[config.mk]
export PLATFORM = asap7
export DESIGN_NAME = drm_wr_gen
export DESIGN_NICKNAME = d
export VERILOG_FILES = /design/src/rtl/drm_wr_gen_pkg.sv /design/src/rtl/drm_wr_gen_pat.sv /design/src/rtl/drm_wr_gen.sv
export SDC_FILE = /design/constraint.sdc
export NUM_CORES = 1
export LEC_CHECK = 0
export ABC_AREA = 1
export BUFFER_PORTS_ARGS = -buffer_cell BUFx2_ASAP7_75t_R
export CAP_MARGIN = 20
export CORE_MARGIN = 1
export CORE_UTILIZATION = 55
export CORNER = BC
export DETAILED_ROUTE_END_ITERATION = 7
export GPL_ROUTABILITY_DRIVEN = 0
export PLACE_DENSITY_LB_ADDON = 0.2
export SYNTH_ARGS = -nofsm -noshare
export SYNTH_HDL_FRONTEND = slang
export SYNTH_SLANG_ARGS = --single-unit
[constraint.sdc]
# times in ps, capacitances in fF
create_clock -name wr_clk -period 250 [get_ports wr_clk]
set_input_delay 25 -clock wr_clk [delete_from_list [all_inputs] [get_ports wr_clk]]
set_output_delay 25 -clock wr_clk [all_outputs]
set_load 1 [all_outputs]
[src/rtl/drm_wr_gen_pkg.sv]
// Shared types for the SDPRAM write-pattern generator: FSM state encoding and
// data-pattern mode codes.
package drm_wr_gen_pkg;

    typedef enum logic [1:0] {
        IDLE = 2'd0,
        RUN  = 2'd1,
        DONE = 2'd2
    } state_t;

    localparam logic [1:0] MODE_DEC   = 2'd0;
    localparam logic [1:0] MODE_INC   = 2'd1;
    localparam logic [1:0] MODE_CONST = 2'd2;
    localparam logic [1:0] MODE_ROTL  = 2'd3;

endpackage

[src/rtl/drm_wr_gen_pat.sv]
// Next-data generator for drm_wr_gen: derives the following write word from the
// current one according to the selected pattern mode. Purely combinational.
module drm_wr_pat
    import drm_wr_gen_pkg::*;
#(
    parameter int WIDTH = 8
) (
    input  logic [1:0]       mode,
    input  logic [WIDTH-1:0] cur_data,
    output logic [WIDTH-1:0] next_data
);

    always_comb begin
        next_data = cur_data;
        case (mode)
            MODE_DEC:   next_data = cur_data - WIDTH'(1);
            MODE_INC:   next_data = cur_data + WIDTH'(1);
            MODE_CONST: next_data = cur_data;
            MODE_ROTL:  next_data = {cur_data[WIDTH-2:0], cur_data[WIDTH-1]};
        endcase
    end

endmodule

[src/rtl/drm_wr_gen.sv]
// SDPRAM write-pattern generator: writes `length` words from base_addr with a
// selectable data pattern. Optional checksum output under DRM_WR_GEN_CHKSUM_EN.
//
// state | meaning
// ------+---------------------------------------------------------------
// IDLE  | waiting for start; outputs hold results of the last run
// RUN   | issuing one write per cycle unless paused by hold
// DONE  | run complete; done pulses once (zero-length runs stay two cycles)
module drm_wr_gen
    import drm_wr_gen_pkg::*;
#(
    parameter int WR_ADDR_WIDTH = 12,
    parameter int WR_DATA_WIDTH = 8
) (
    input  logic                     wr_clk,
    input  logic                     tb_wr_rst,
    input  logic                     start,
    input  logic [WR_ADDR_WIDTH-1:0] base_addr,
    input  logic [WR_ADDR_WIDTH:0]   length,
    input  logic [WR_DATA_WIDTH-1:0] seed,
    input  logic [1:0]               mode,
    input  logic                     hold,
`ifdef DRM_WR_GEN_CHKSUM_EN
    output logic [WR_DATA_WIDTH-1:0] chksum,
`endif
    output logic                     wr_en,
    output logic [WR_ADDR_WIDTH-1:0] wr_addr,
    output logic [WR_DATA_WIDTH-1:0] wr_data,
    output logic                     busy,
    output logic                     done,
    output logic [WR_ADDR_WIDTH:0]   wr_count
);

    localparam int AW = WR_ADDR_WIDTH;
    localparam int DW = WR_DATA_WIDTH;
    localparam int CW = WR_ADDR_WIDTH + 1;

    state_t          state_q, state_d;
    logic            wr_en_q, wr_en_d;
    logic [AW-1:0]   addr_q, addr_d;
    logic [DW-1:0]   data_q, data_d;
    logic            busy_q, busy_d;
    logic            done_q, done_d;
    logic [CW-1:0]   cnt_q, cnt_d;
    logic [CW-1:0]   rem_q, rem_d;
    logic [1:0]      mode_q, mode_d;
    logic [DW-1:0]   next_data;
    logic            last_wr;

    drm_wr_pat #(
        .WIDTH (DW)
    ) u_pat (
        .mode      (mode_q),
        .cur_data  (data_q),
        .next_data (next_data)
    );

    // rem_q counts down words still to be written; the cycle carrying the
    // word with rem_q==1 is the terminal write.
    assign last_wr = wr_en_q && (rem_q == CW'(1));

    always_ff @(posedge wr_clk or posedge tb_wr_rst) begin
        if (tb_wr_rst) begin
            state_q <= IDLE;
            wr_en_q <= 1'b0;
            addr_q  <= '0;
            data_q  <= '0;
            busy_q  <= 1'b0;
            done_q  <= 1'b0;
            cnt_q   <= '0;
            rem_q   <= '0;
            mode_q  <= MODE_DEC;
        end else begin
            state_q <= state_d;
            wr_en_q <= wr_en_d;
            addr_q  <= addr_d;
            data_q  <= data_d;
            busy_q  <= busy_d;
            done_q  <= done_d;
            cnt_q   <= cnt_d;
            rem_q   <= rem_d;
            mode_q  <= mode_d;
        end
    end

    always_comb begin
        state_d = state_q;
        case (state_q)
            IDLE: begin
                if (start) begin
                    state_d = (length == '0) ? DONE : RUN;
                end
            end
            RUN: begin
                if (last_wr) begin
                    state_d = DONE;
                end
            end
            DONE: begin
                if (done_q) begin
                    state_d = IDLE;
                end
            end
            default: state_d = IDLE;
        endcase
    end

    // Address/data registers always show the pending write, so a pause simply
    // drops wr_en and the same word goes out once hold clears.
    always_comb begin
        wr_en_d = 1'b0;
        addr_d  = addr_q;
        data_d  = data_q;
        done_d  = 1'b0;
        cnt_d   = cnt_q;
        rem_d   = rem_q;
        mode_d  = mode_q;
        case (state_q)
            IDLE: begin
                if (start) begin
                    addr_d  = base_addr;
                    data_d  = seed;
                    mode_d  = mode;
                    cnt_d   = '0;
                    rem_d   = length;
                    wr_en_d = (length != '0);
                end
            end
            RUN: begin
                if (wr_en_q) begin
                    cnt_d = cnt_q + CW'(1);
                    rem_d = rem_q - CW'(1);
                end
                if (last_wr) begin
                    done_d = 1'b1;
                end else begin
                    if (wr_en_q) begin
                        addr_d = addr_q + AW'(1);
                        data_d = next_data;
                    end
                    wr_en_d = !hold;
                end
            end
            DONE: begin
                done_d = !done_q;
            end
            default: ;
        endcase
    end

    assign busy_d = (state_d != IDLE);

`ifdef DRM_WR_GEN_CHKSUM_EN
    logic [DW-1:0] chk_q, chk_d;

    always_ff @(posedge wr_clk or posedge tb_wr_rst) begin
        if (tb_wr_rst) begin
            chk_q <= '0;
        end else begin
            chk_q <= chk_d;
        end
    end

    always_comb begin
        chk_d = chk_q;
        if (state_q == IDLE && start) begin
            chk_d = '0;
        end else if (state_q == RUN && wr_en_q) begin
            chk_d = chk_q ^ data_q;
        end
    end

    assign chksum = chk_q;
`endif

    assign wr_en    = wr_en_q;
    assign wr_addr  = addr_q;
    assign wr_data  = data_q;
    assign busy     = busy_q;
    assign done     = done_q;
    assign wr_count = cnt_q;

endmodule

After elaboration in Yosys (flattened, before gate mapping)

Index checks and enable logic that the tools add are counted.

$lt $le $gt $ge: 0
Eq/ne operators: 10
Bitwise gates (word level): 0
Multipliers: 0
Reduce and logical (&&, ||, !) cells: 13
Divide/modulo/power cells: 0
Mux-type cells: 25
Shifts and indexed selects: 0
$add $sub $neg: 5

Operator list:

| operator                                           | count |
|---|---|
| two-way mux 13 bit                                 | 4 |
| one-hot mux 13 bit (2 select lines)                | 2 |
| two-way mux 12 bit                                 | 3 |
| two-way mux 8 bit                                  | 3 |
| one-hot mux 12 bit (2 select lines)                | 1 |
| one-hot mux 8 bit (3 select lines)                 | 1 |
| one-hot mux 8 bit (2 select lines)                 | 1 |
| adder 13 x 1 -> 13 bit, second input constant      | 1 |
| == test 13 x 1 -> 1 bit, second input constant     | 1 |
| logical NOT 13 bit                                 | 1 |
| nonzero test 13 bit                                | 1 |
| subtractor 13 x 1 -> 13 bit, second input constant | 1 |
| adder 12 x 1 -> 12 bit, second input constant      | 1 |
| adder 8 x 1 -> 8 bit, second input constant        | 1 |
| two-way mux 2 bit                                  | 4 |
| != test 2 bit, second input constant               | 4 |
| subtractor 8 x 1 -> 8 bit, second input constant   | 1 |
| == test 2 bit, second input constant               | 3 |
| one-hot mux 2 bit (3 select lines)                 | 1 |
| AND reduction 5 bit                                | 1 |
| == test 2 x 1 -> 1 bit, second input constant      | 2 |
| logical NOT 2 bit                                  | 2 |
| one-hot mux 1 bit (2 select lines)                 | 2 |
| AND reduction 4 bit                                | 1 |
| other kinds (6)                                    | 10 |

Memory bits (read-only): 0
Flip-flop bits (word level): 53
Output and inout port bits: 36
Input port bits: 39
Memory bits (writable): 0
Bits in latches: 0
Word-level logic and storage cells: 62
Memories: 0

Depth between registers and ports, before layout

Gate-level depths: netlist of the first run.

Depth in word-level cells: 5
Mapped depth: 11
Mapped depth without buffers: 11

Cells and area by module

A second synthesis of the first run with hierarchy kept.

Cells, all modules: 495
Area, all modules: 61.892 um2

Modules (own cells, without submodules):

| module     | cells each | instances | area each (um2) | sequential area each (um2) |
|---|---|---|---|---|
| drm_wr_gen | 404        | 1         | 51.759          | 20.091 |
| drm_wr_pat | 91         | 1         | 10.133          | 0.000 |

Least setup slack after synthesis of the first run

OpenSTA, ideal clock, no wires.

Path kind: flip-flop to flip-flop
Start: register state_q[0]
End: register data_q[1], in the netlist wr_data[1]
Required time: 235.4 ps
Setup time: 14.6 ps
Clock period less this slack: 221.5 ps
Cell stages (with the launch flop): 11
Setup slack: 28.5 ps
Arrival time: 206.8 ps
Path buffers: 2
Cells stage by stage: DFFASRHQNx1 > AND3x1 > BUFx3 > INVx3 > NAND2x2 > INVx2 > AOI21x1 > NAND2x2 > BUFx6f > NAND2x1 > OA21x2

Word-level cells in the longest chain between the ends: 3
Elaborated cells between the ends (all ways): 9
Classes of those cells: 5 x eq/ne; 1 x mux; 3 x reduce/logical

RTL lines:

| what                                                                 | line              | source |
|---|---|---|
| from (decl)                                                          | drm_wr_gen.sv:38  | `state_t state_q, state_d;` |
| from (signal assigned)                                               | drm_wr_gen.sv:74  | `state_q <= state_d;` |
| == test 2 x 1 -> 1 bit or logical NOT 2 bit (tied branches)          | drm_wr_gen.sv:118 | `case (state_q)` |
| != test 2 bit (no source line) or nonzero test 2 bit (tied branches) | n/a               |  |
| AND reduction 5 bit (no source line)                                 | n/a               |  |
| to (signal assigned)                                                 | drm_wr_gen.sv:77  | `data_q <= data_d;` |
| to (decl)                                                            | drm_wr_gen.sv:41  | `logic [DW-1:0] data_q, data_d;` |

Parallel ways exist; a longest one is shown, timed or not.
A chain may end at the register's enable or synchronous reset.

Worst setup path in the final report of the first run

Start: register state_q[1]
End: register rem_q[7]

Word-level cells in the longest chain between the ends: 3
Elaborated cells between the ends (all ways): 7
Classes of those cells: 3 x eq/ne; 1 x mux; 3 x reduce/logical

RTL lines:

| what                                                                 | line              | source |
|---|---|---|
| == test 2 x 1 -> 1 bit or logical NOT 2 bit (tied branches)          | drm_wr_gen.sv:118 |  |
| != test 2 bit (no source line) or nonzero test 2 bit (tied branches) | n/a               |  |
| AND reduction 3 bit (no source line)                                 | n/a               |  |
| to (signal assigned)                                                 | drm_wr_gen.sv:81  | `rem_q <= rem_d;` |
| to (decl)                                                            | drm_wr_gen.sv:45  | `logic [CW-1:0] rem_q, rem_d;` |

Parallel ways exist; a longest one is shown, timed or not.

==> results.toml, run 1 <==
[timing]
grt_setup_unrepaired = "no"
fin_tns_setup_ps = 0
period_needed_ps = 230
final-setup-viol-count = 0
hold_violations = 0
max_slew_margin = 0.632
slew_viol_final = 0
worst_slew_pin_slew_ps = 118
clock_skew_ps = 5.50
holdWs_ps = 2.42
max_freq_mhz = 4340
fin_crit_sh = 0.921

[cells_and_area]
final_layout_size_suffix_gt1_frac = 0.320
fillCellCount = 545
seq_area_um2 = 20.1
final_common_cell = "BUFx2"
n_antenna_cell = 0
syn_to_final_growth_pct = 22.0
multi_input_area_um2 = 30.2
nNetsFinal = 617
final_core_util = 0.692
final_cell_mix = "BUFx2 (93), INVx1 (65), DFFASRHQNx1 (53), TIEHIx1 (53), NAND2x1 (43)"

[clock_tree]
cts_buffer_depth = 2
cts_buffers = 5
cts_tree = "done"
cts_root_buf = "BUFx2"
clkTransAtPathRegs_ps = 37
clock_latency_ps = 44
htree_levels = 2
cts_sinks = 53

[routing]
dr_wl_m3_um = 531
postRouteWirelength_um = 1050
wl_m4_um = 98
vias_per_cell = 6.42
final_antenna_net_count = 0
avgRoutedWirePerCell_um = 1.61
dr.pass1.iters = 3
num_vias = 4178
drc_errors = 0
wl_m2_um = 366
drt_iter0_drc = 97

[hold_path]
hold_class = "primary input to flip-flop"
hold_depth = 3

[critical_path]
reg2regPathDepth = 10
cp_max_fo = 13
cp-start-kind = "flip-flop"
cp.arrival_ps = 260
end_kind = "flip-flop"
worstPathRequired_ps = 279
crit_type = "flip-flop to flip-flop"

[floorplan]
die_w_um = 12.0
rows = 36
ios = 75
coreArea_um2 = 96.1
initial_core_util = 0.567
die-area_um2 = 143
die_h_um = 12.0

[pwr]
p_per_area_mw_per_mm2 = 34500
vdd_drop_max_mv = 12.4
total_leakage_power_nw = 34.4

[grt]
globalRouteTotalUtil = 0.0927
grt_overflow = 0
grt_pass1_vias = 4068
grt_pass1_wl_um = 1740
grt_max_degree = 54

[yosys]
syn_inst = 430
ys_types = 30
syn_area_um2 = 54.5
seq_area_frac_synth = 0.369
synth_seq_cells = 53
ys_warn_count = 1
synth_area_per_cell_um2 = 0.127

[outcome]
status = "finished, final reports clean"

[placed_design]
dp.final_hpwl_um = 816
port-buffer-count = 74

[run]
maxCapViolCount = 0
registers in the layout, summed over array words and instances (netlist names):
signal    count
rem_q        13
done          1
mode_q        2
wr_count     13
busy          1
wr_en         1
state_q       2
wr_addr      12
wr_data       8
power by group:
part	switching, mW	internal (mW)	total (mW)
registers	0.137	0.488	0.626
logic	0.762	0.710	1.47
clock network	0.101	0.0909	0.192
total	1.00	1.29	2.29
synthesized netlist by cell type (all sizes together):
cell type  count  share of area
AND2          28          0.045
AND3          23          0.037
AND4           5         0.0094
AO21          35          0.056
AO22          10          0.024
AOI21         24          0.051
AOI211         2         0.0064
BUF           14          0.021
DFFASRHQN     53           0.37
INV           68          0.056
MAJ            2         0.0048
NAND2         45          0.074
NAND3          4          0.012
NOR2          39          0.063
NOR3           2         0.0059
OA21          18          0.034
OA211          1         0.0021
OAI21         23          0.049
OAI22          6          0.016
OR2            6         0.0096
OR3            3         0.0048
OR4            3         0.0056
OR5            1         0.0021
TIEHI          1        0.00080
XOR2          14          0.041
per-layer routing:
layer  vias to the layer above  part of all wire  GRT usage
M1                        1640                 -          -
M4                          55             0.094     0.0256
M2                        2246              0.35      0.199
M7                           -                 0          0
M6                           0                 0          0
M3                         237              0.51      0.200
M5                           0             0.048     0.0265
critical path: stages (launching register included):
cell	delay, ps
DFFASRHQNx1	48
INVx1	13
NOR2x1	19
NAND2x1	24
NAND2x2	10
BUFx3	20
BUFx3	25
OAI21x1	12
INVx1	14
OAI21x1	10
AO22x1	18
path summary, 6_finish.rpt:
check / start / end / slack (ps)
setup / recovery: state_q[1] / rem_q[7] / 20
hold / removal: mode[0] / mode_q[0] / 2
setup reg to reg: state_q[1] / rem_q[7] / 20
hold reg to reg: wr_addr[7] / wr_addr[7] / 41
max in group asynchronous: tb_wr_rst / wr_data[2] / 207
min in group asynchronous: tb_wr_rst / wr_data[7] / 11
cells by family (layout without fill, tap and decap cells):
family / Yosys count / after routing / synth area share
compound gates: 119 / 119 / 0.239
simple gates: 159 / 159 / 0.268
fa+ha+maj: 2 / 2 / 0.00482
other cells: 1 / 53 / 0.000803
xor+xnor: 14 / 14 / 0.0412
buf+inv: 82 / 179 / 0.0766
flops: 53 / 53 / 0.369
metrics by stage:
| stage | std cells | cell area, µm² | total power [mW] | setup slack [ps] |
|---|---|---|---|---|
| detailed placement | 628 | 64.4 | 2.10 | 7.27 |
| floorplan | 482 | 56.7 | 1.88 | 28.5 |
| CTS | 650 | 66.3 | 2.29 | 1.00 |
| global route | 651 | 66.5 | 2.38 | 11.1 |
| global placement | 628 | 64.4 | 2.08 | 12.9 |
| finish | 651 | 66.5 | 2.29 | 19.7 |
layout make-up:
cell class / instances / area share
timing repair buffer: 103 / 0.118
inverter: 68 / 0.0456
sequential: 53 / 0.302
clock buffer: 8 / 0.0143
tap: 72 / 0.0316
multi-input combinational: 294 / 0.454
tie: 53 / 0.0349
what timing repair did:
action	4_1_cts	5_1_grt
setup buffers	0	1
resized for setup	0	2
hold endpoints to repair	13	0
hold buffers	14	0
setup endpoints to repair	0	4
(Power assumes the default switching activity.)
==> inputs of run 2 (changes only) <==
Settings changed: ABC_AREA 1 to 0.
==> run 2 against run 1 <==
Combinational power shrank 62%; first-iteration DRC count rose by 40%; design area is 4.9% lower; routed wire length up 10%; sequential share of layout area grew 1.5 points; fmax is 5.2% lower; sequential power decreased by 18%; clock skew fell by 0.10 ps; global-route usage rose by 0.84 points; critical endpoint is now wr_addr[0]; largest cell class unchanged; largest power group unchanged; highest routed layer unchanged.
==> results.toml, run 2 <==
[outcome]
status = "finished, final reports clean"

[pwr]
p_total_mw = 1.22
total_leakage_power_nw = 35.0
vdd_drop_max_mv = 7.38
p_per_area_mw_per_mm2 = 19300

[yosys]
yosys-top-cells-count = "DFFASRHQNx1 (53), INVx1 (48), AO21x1 (37)"
seq_area_frac_synth = 0.383
synthTopCellsByArea = "DFFASRHQNx1 (38%), AO21x1 (6.2%), OA21x2 (5.5%)"
syn_area_um2 = 52.4
yosysMostFrequentCell = "DFFASRHQNx1"
async_flop_share = 1.00
synth.top_cell.area_share = 0.383
synth_seq_cells = 53
ys_warn_count = 1
synth_area_per_cell_um2 = 0.131
syn_inst = 400
synth_top_cell_by_area = "DFFASRHQNx1"
ys_types = 39
ys.flop_type = "DFFASRHQNx1"

[routing]
vias_per_cell = 7.30
wl_m4_um = 123
final_antenna_net_count = 0
num_vias = 4448
postRouteWirelength_um = 1150
avgRoutedWirePerCell_um = 1.89
dr_wl_m3_um = 576
drc_errors = 0
wl_m2_um = 406
drt_iter0_drc = 136
dr.pass1.iters = 3

[floorplan]
coreArea_um2 = 91.9
die-area_um2 = 138
die_h_um = 11.8
rows = 35
ios = 75
initial_core_util = 0.571
die_w_um = 11.8

[timing]
fin_crit_sh = 0.971
slew_viol_final = 0
grt_setup_unrepaired = "no"
max_freq_mhz = 4120
max_slew_margin = 0.617
clock_skew_ps = 5.39
period_needed_ps = 243
worst_slew_pin_slew_ps = 123
final-setup-viol-count = 0
hold_violations = 0
fin_tns_setup_ps = 0

[grt]
grt_max_degree = 54
grt_overflow = 0
grt_pass1_wl_um = 1850
globalRouteTotalUtil = 0.101
grt_pass1_vias = 4068

[clock_tree]
hold_buffers = 11
cts_buffers = 5
cts_setup_buffers = 0
cts_sinks = 53
clkTransAtPathRegs_ps = 38
cts_tree = "done"
cts_buffer_depth = 2
cts_resized = 0
cts_root_buf = "BUFx2"
clock_latency_ps = 44
htree_levels = 2

[cells_and_area]
n_antenna_cell = 0
fillCellCount = 510
final_layout_size_suffix_gt1_frac = 0.345
final_common_cell = "BUFx2"
final_cell_mix = "BUFx2 (94), DFFASRHQNx1 (53), TIEHIx1 (53)"
seq_area_um2 = 20.1
multi_input_area_um2 = 28.1
syn_to_final_growth_pct = 20.6
nNetsFinal = 577
final_core_util = 0.688

[critical_path]
crit_type = "flip-flop to flip-flop"
cp_max_fo = 12
cp.arrival_ps = 275
end_kind = "flip-flop"
worstPathRequired_ps = 282
cp-start-kind = "flip-flop"

[run]
maxCapViolCount = 0

[hold_path]
hold_class = "primary input to flip-flop"

[placed_design]
port-buffer-count = 74
dp.final_hpwl_um = 838
-- run 2: cell types whose count changed after synthesis, sizes merged, moves of 13 or more --
cell / previous run / this run
AO32: 0 / 13
AOI21: 24 / 8
INV: 68 / 50
NAND2: 45 / 25
NOR2: 39 / 14
OAI21: 23 / 6
OR4: 3 / 18
XOR2: 14 / 1
-- run 2: cell families after synthesis --
logic type / Yosys count / share of synthesized area
DFF: 53 / 0.383
buffers and inverters: 75 / 0.0806
xor gates and xnor gates: 7 / 0.0217
and+or+nand+nor: 144 / 0.259
AOI/OAI and AO/OA: 120 / 0.255
other: 1 / 0.000834
-- run 2: worst max-delay path, stage by stage (launching register included) --
cell,delay [ps]
DFFASRHQNx1,60
AND3x1,30
NAND2x1,11
OR4x1,52
NAND2x2,36
OR3x1,18
OA211x2,19
-- run 2: layout make-up --
| type | instances | share of cell area |
|---|---|---|
| Clock buffer | 6 | 0.00692 |
| Clock inverter | 2 | 0.00277 |
| Inverter | 50 | 0.0351 |
| Multi-Input combinational cell | 271 | 0.444 |
| Sequential cell | 53 | 0.318 |
| Tap cell | 70 | 0.0323 |
| Tie cell | 53 | 0.0367 |
| Timing Repair Buffer | 104 | 0.125 |
-- run 2: path summary, 6_finish.rpt --
path                               from           to  slack (ps)  cells past startpoint
max reg2reg                    rem_q[7]   wr_addr[0]           7                      6
min in group asynchronous     tb_wr_rst  wr_count[6]          11                      3
max in group asynchronous     tb_wr_rst    rem_q[12]         206                      3
min                        base_addr[7]   wr_addr[7]           2                      4
max                            rem_q[7]   wr_addr[0]           7                      6
min reg2reg                    rem_q[4]     rem_q[4]          40                      1
-- run 2: power breakdown --
group	total (mW)	internal (mW)	switching, mW
registers	0.516	0.390	0.127
logic	0.555	0.307	0.248
clock network	0.148	0.0390	0.109
total	1.22	0.736	0.484
-- run 2: stage by stage --
step / setup slack (ps) / cells / cell area (µm²) / hold slack (ps)
finish: 7.19 / 609 / 63.2 / 1.51
global route: 1.78 / 609 / 63.2 / 0.259
detailed placement: 17.5 / 587 / 61.6 / 32.9
CTS: 10.9 / 606 / 63.0 / 1.50
global placement: 19.7 / 587 / 61.6 / 32.8
floorplan: 30.5 / 452 / 54.7 / 20.3
-- run 2: per-layer routing --
metal,vias to the layer above,GRT usage,share of wire
M3,318,0.208,0.50
M4,56,0.0263,0.11
M5,0,0.0281,0.041
M1,1643,-,-
M7,-,0,0
M6,0,0,0
M2,2431,0.231,0.35
==> inputs of run 3 (changes only) <==
Settings changed: REMOVE_ABC_BUFFERS set to 1.
==> run 3 against run 2 <==
Critical endpoint unchanged; critical path depth unchanged; cell count decreased by 0.33%; largest power group unchanged; non-clock buffer count decreased by 2; routed wire length decreased by 3.3%; hold slack got worse by 0.18 ps; highest routed layer unchanged; largest cell class unchanged; clock skew increased by 0.67 ps; sequential share of layout area unchanged; die area unchanged; fmax decreased by 0.28%; register-to-register slack about the same; clock power increased by 11%; flip-flop and latch count unchanged.
==> results.toml, run 3 (synthesized netlist as in run 2, its figures left out) <==
[clock_tree]
cts_root_buf = "BUFx2"
cts_buffer_depth = 2
cts_sinks = 53
htree_levels = 2
cts_resized = 0
clkTransAtPathRegs_ps = 39
clock_latency_ps = 45
cts_tree = "done"
cts_buffers = 5

[critical_path]
slowest_delay_ps = 61
r2r_slack_ps = 7
worstPathRequired_ps = 282
critPathBufInv = 0
end_kind = "flip-flop"
cp_max_fo = 12
cp-start-kind = "flip-flop"
crit_path_cell_trace = "AND3x1 -> NAND2x1 -> OR4x1 -> NAND2x2 -> OR3x1 -> OA211x2"
reg2regPathDepth = 6
critical-path-top-delay-family = "simple AND/OR/NAND/NOR gates"
slowest_stage = "DFFASRHQNx1"
crit_type = "flip-flop to flip-flop"
cp.arrival_ps = 276
reg2reg_from = "rem_q[7]"
reg2reg_to = "wr_addr[0]"

[pwr]
vdd_drop_max_mv = 4.91
p_total_mw = 1.22
p_per_area_mw_per_mm2 = 19400
total_leakage_power_nw = 35.0

[grt]
grt_pass1_vias = 4099
grt_max_degree = 47
grt_overflow = 0
grt_pass1_wl_um = 1850
globalRouteTotalUtil = 0.0999

[cells_and_area]
final_cell_mix = "BUFx2 (94), DFFASRHQNx1 (53), TIEHIx1 (53)"
final_layout_size_suffix_gt1_frac = 0.343
syn_to_final_growth_pct = 20.6
n_antenna_cell = 0
nNetsFinal = 575
final_core_util = 0.688
final_common_cell = "BUFx2"
stdcell_area_um2 = 63.2

[routing]
wl_m2_um = 383
num_vias = 4401
final_antenna_net_count = 0
postRouteWirelength_um = 1120
wl_m4_um = 130
dr_wl_m3_um = 562
avgRoutedWirePerCell_um = 1.84
vias_per_cell = 7.25
drt_iter0_drc = 140
drc_errors = 0
dr.pass1.iters = 4

[timing]
clock_skew_ps = 6.06
fin_crit_sh = 0.974
fin_tns_setup_ps = 0
hold_violations = 0
max_freq_mhz = 4110
slew_viol_final = 0
grt_setup_unrepaired = "no"
final-setup-viol-count = 0
worst_slew_pin_slew_ps = 120
max_slew_margin = 0.624
period_needed_ps = 243

[hold_path]
min-delay-start = "length[1]"
hold_class = "primary input to flip-flop"
whs_endpoint = "rem_q[1]"
hold_depth = 4

[floorplan]
die_h_um = 11.8
die-area_um2 = 138
ios = 75
initial_core_util = 0.571
rows = 35
die_w_um = 11.8
coreArea_um2 = 91.9

[run]
maxCapViolCount = 0

[outcome]
status = "finished, final reports clean"

[placed_design]
placed_cell_area_um2 = 61.4
dp.final_hpwl_um = 823
port-buffer-count = 74
## run 3: cell count changes in the layout (fill, tap and decap cells not counted), sizes merged
| cell | delta |
|---|---|
| BUF | -2 |
## run 3: layout make-up
type                    count  area, µm²
multi-input cells         271       28.1
clock buffers               6      0.539
repair buffers            102       7.74
fillers                   509       28.6
clock inverters             2      0.204
tie cells                  53       2.32
well taps                  70       2.04
flip-flops and latches     53       20.1
inverters                  50       2.22
## run 3: worst max path at each step
stage	from	to	slack, ps	cells past startpoint
6_report	rem_q[7]	wr_addr[0]	7	6
2_1_floorplan	state_q[0]	wr_addr[0]	-51	6
5_1_grt	rem_q[7]	wr_addr[0]	0.5	6
3_5_place_dp	rem_q[7]	wr_addr[0]	17	6
3_3_place_gp	rem_q[11]	wr_addr[0]	20	6
4_1_cts	rem_q[7]	wr_addr[0]	10	6
## run 3: report_power, final
part           switching [mW]  internal, mW  total, mW
Combinational           0.238         0.301      0.539
Sequential              0.131         0.389      0.521
Clock                   0.111        0.0536      0.165
Total                   0.480         0.744       1.22
## run 3: per-stage QoR
| step | hold slack [ps] | cells | worst slack [ps] |
|---|---|---|---|
| floorplan | 20.3 | 427 | -50.6 |
| global placement | 32.7 | 584 | 19.6 |
| detailed placement | 33.5 | 584 | 16.5 |
| CTS | 0.130 | 605 | 9.63 |
| global route | 0.699 | 607 | 0.467 |
| finish | 1.33 | 607 | 6.51 |
## run 3: what timing repair did
item | 4_1_cts | 5_1_grt
setup buffers | 0 | 0
hold endpoints to repair | 11 | 2
hold buffers | 13 | 2
## run 3: tightest hold or removal path, cell delays in order
cell and delay, ps:
BUFx2 10, BUFx2 13, AOI21x1 8, OAI22x1 6
## run 3: per-layer routing
layer | GRT usage | share of wire
M2 | 0.223 | 0.34
M3 | 0.211 | 0.50
M4 | 0.0284 | 0.12
M5 | 0.0233 | 0.035
M6 | 0 | 0
M7 | 0 | 0
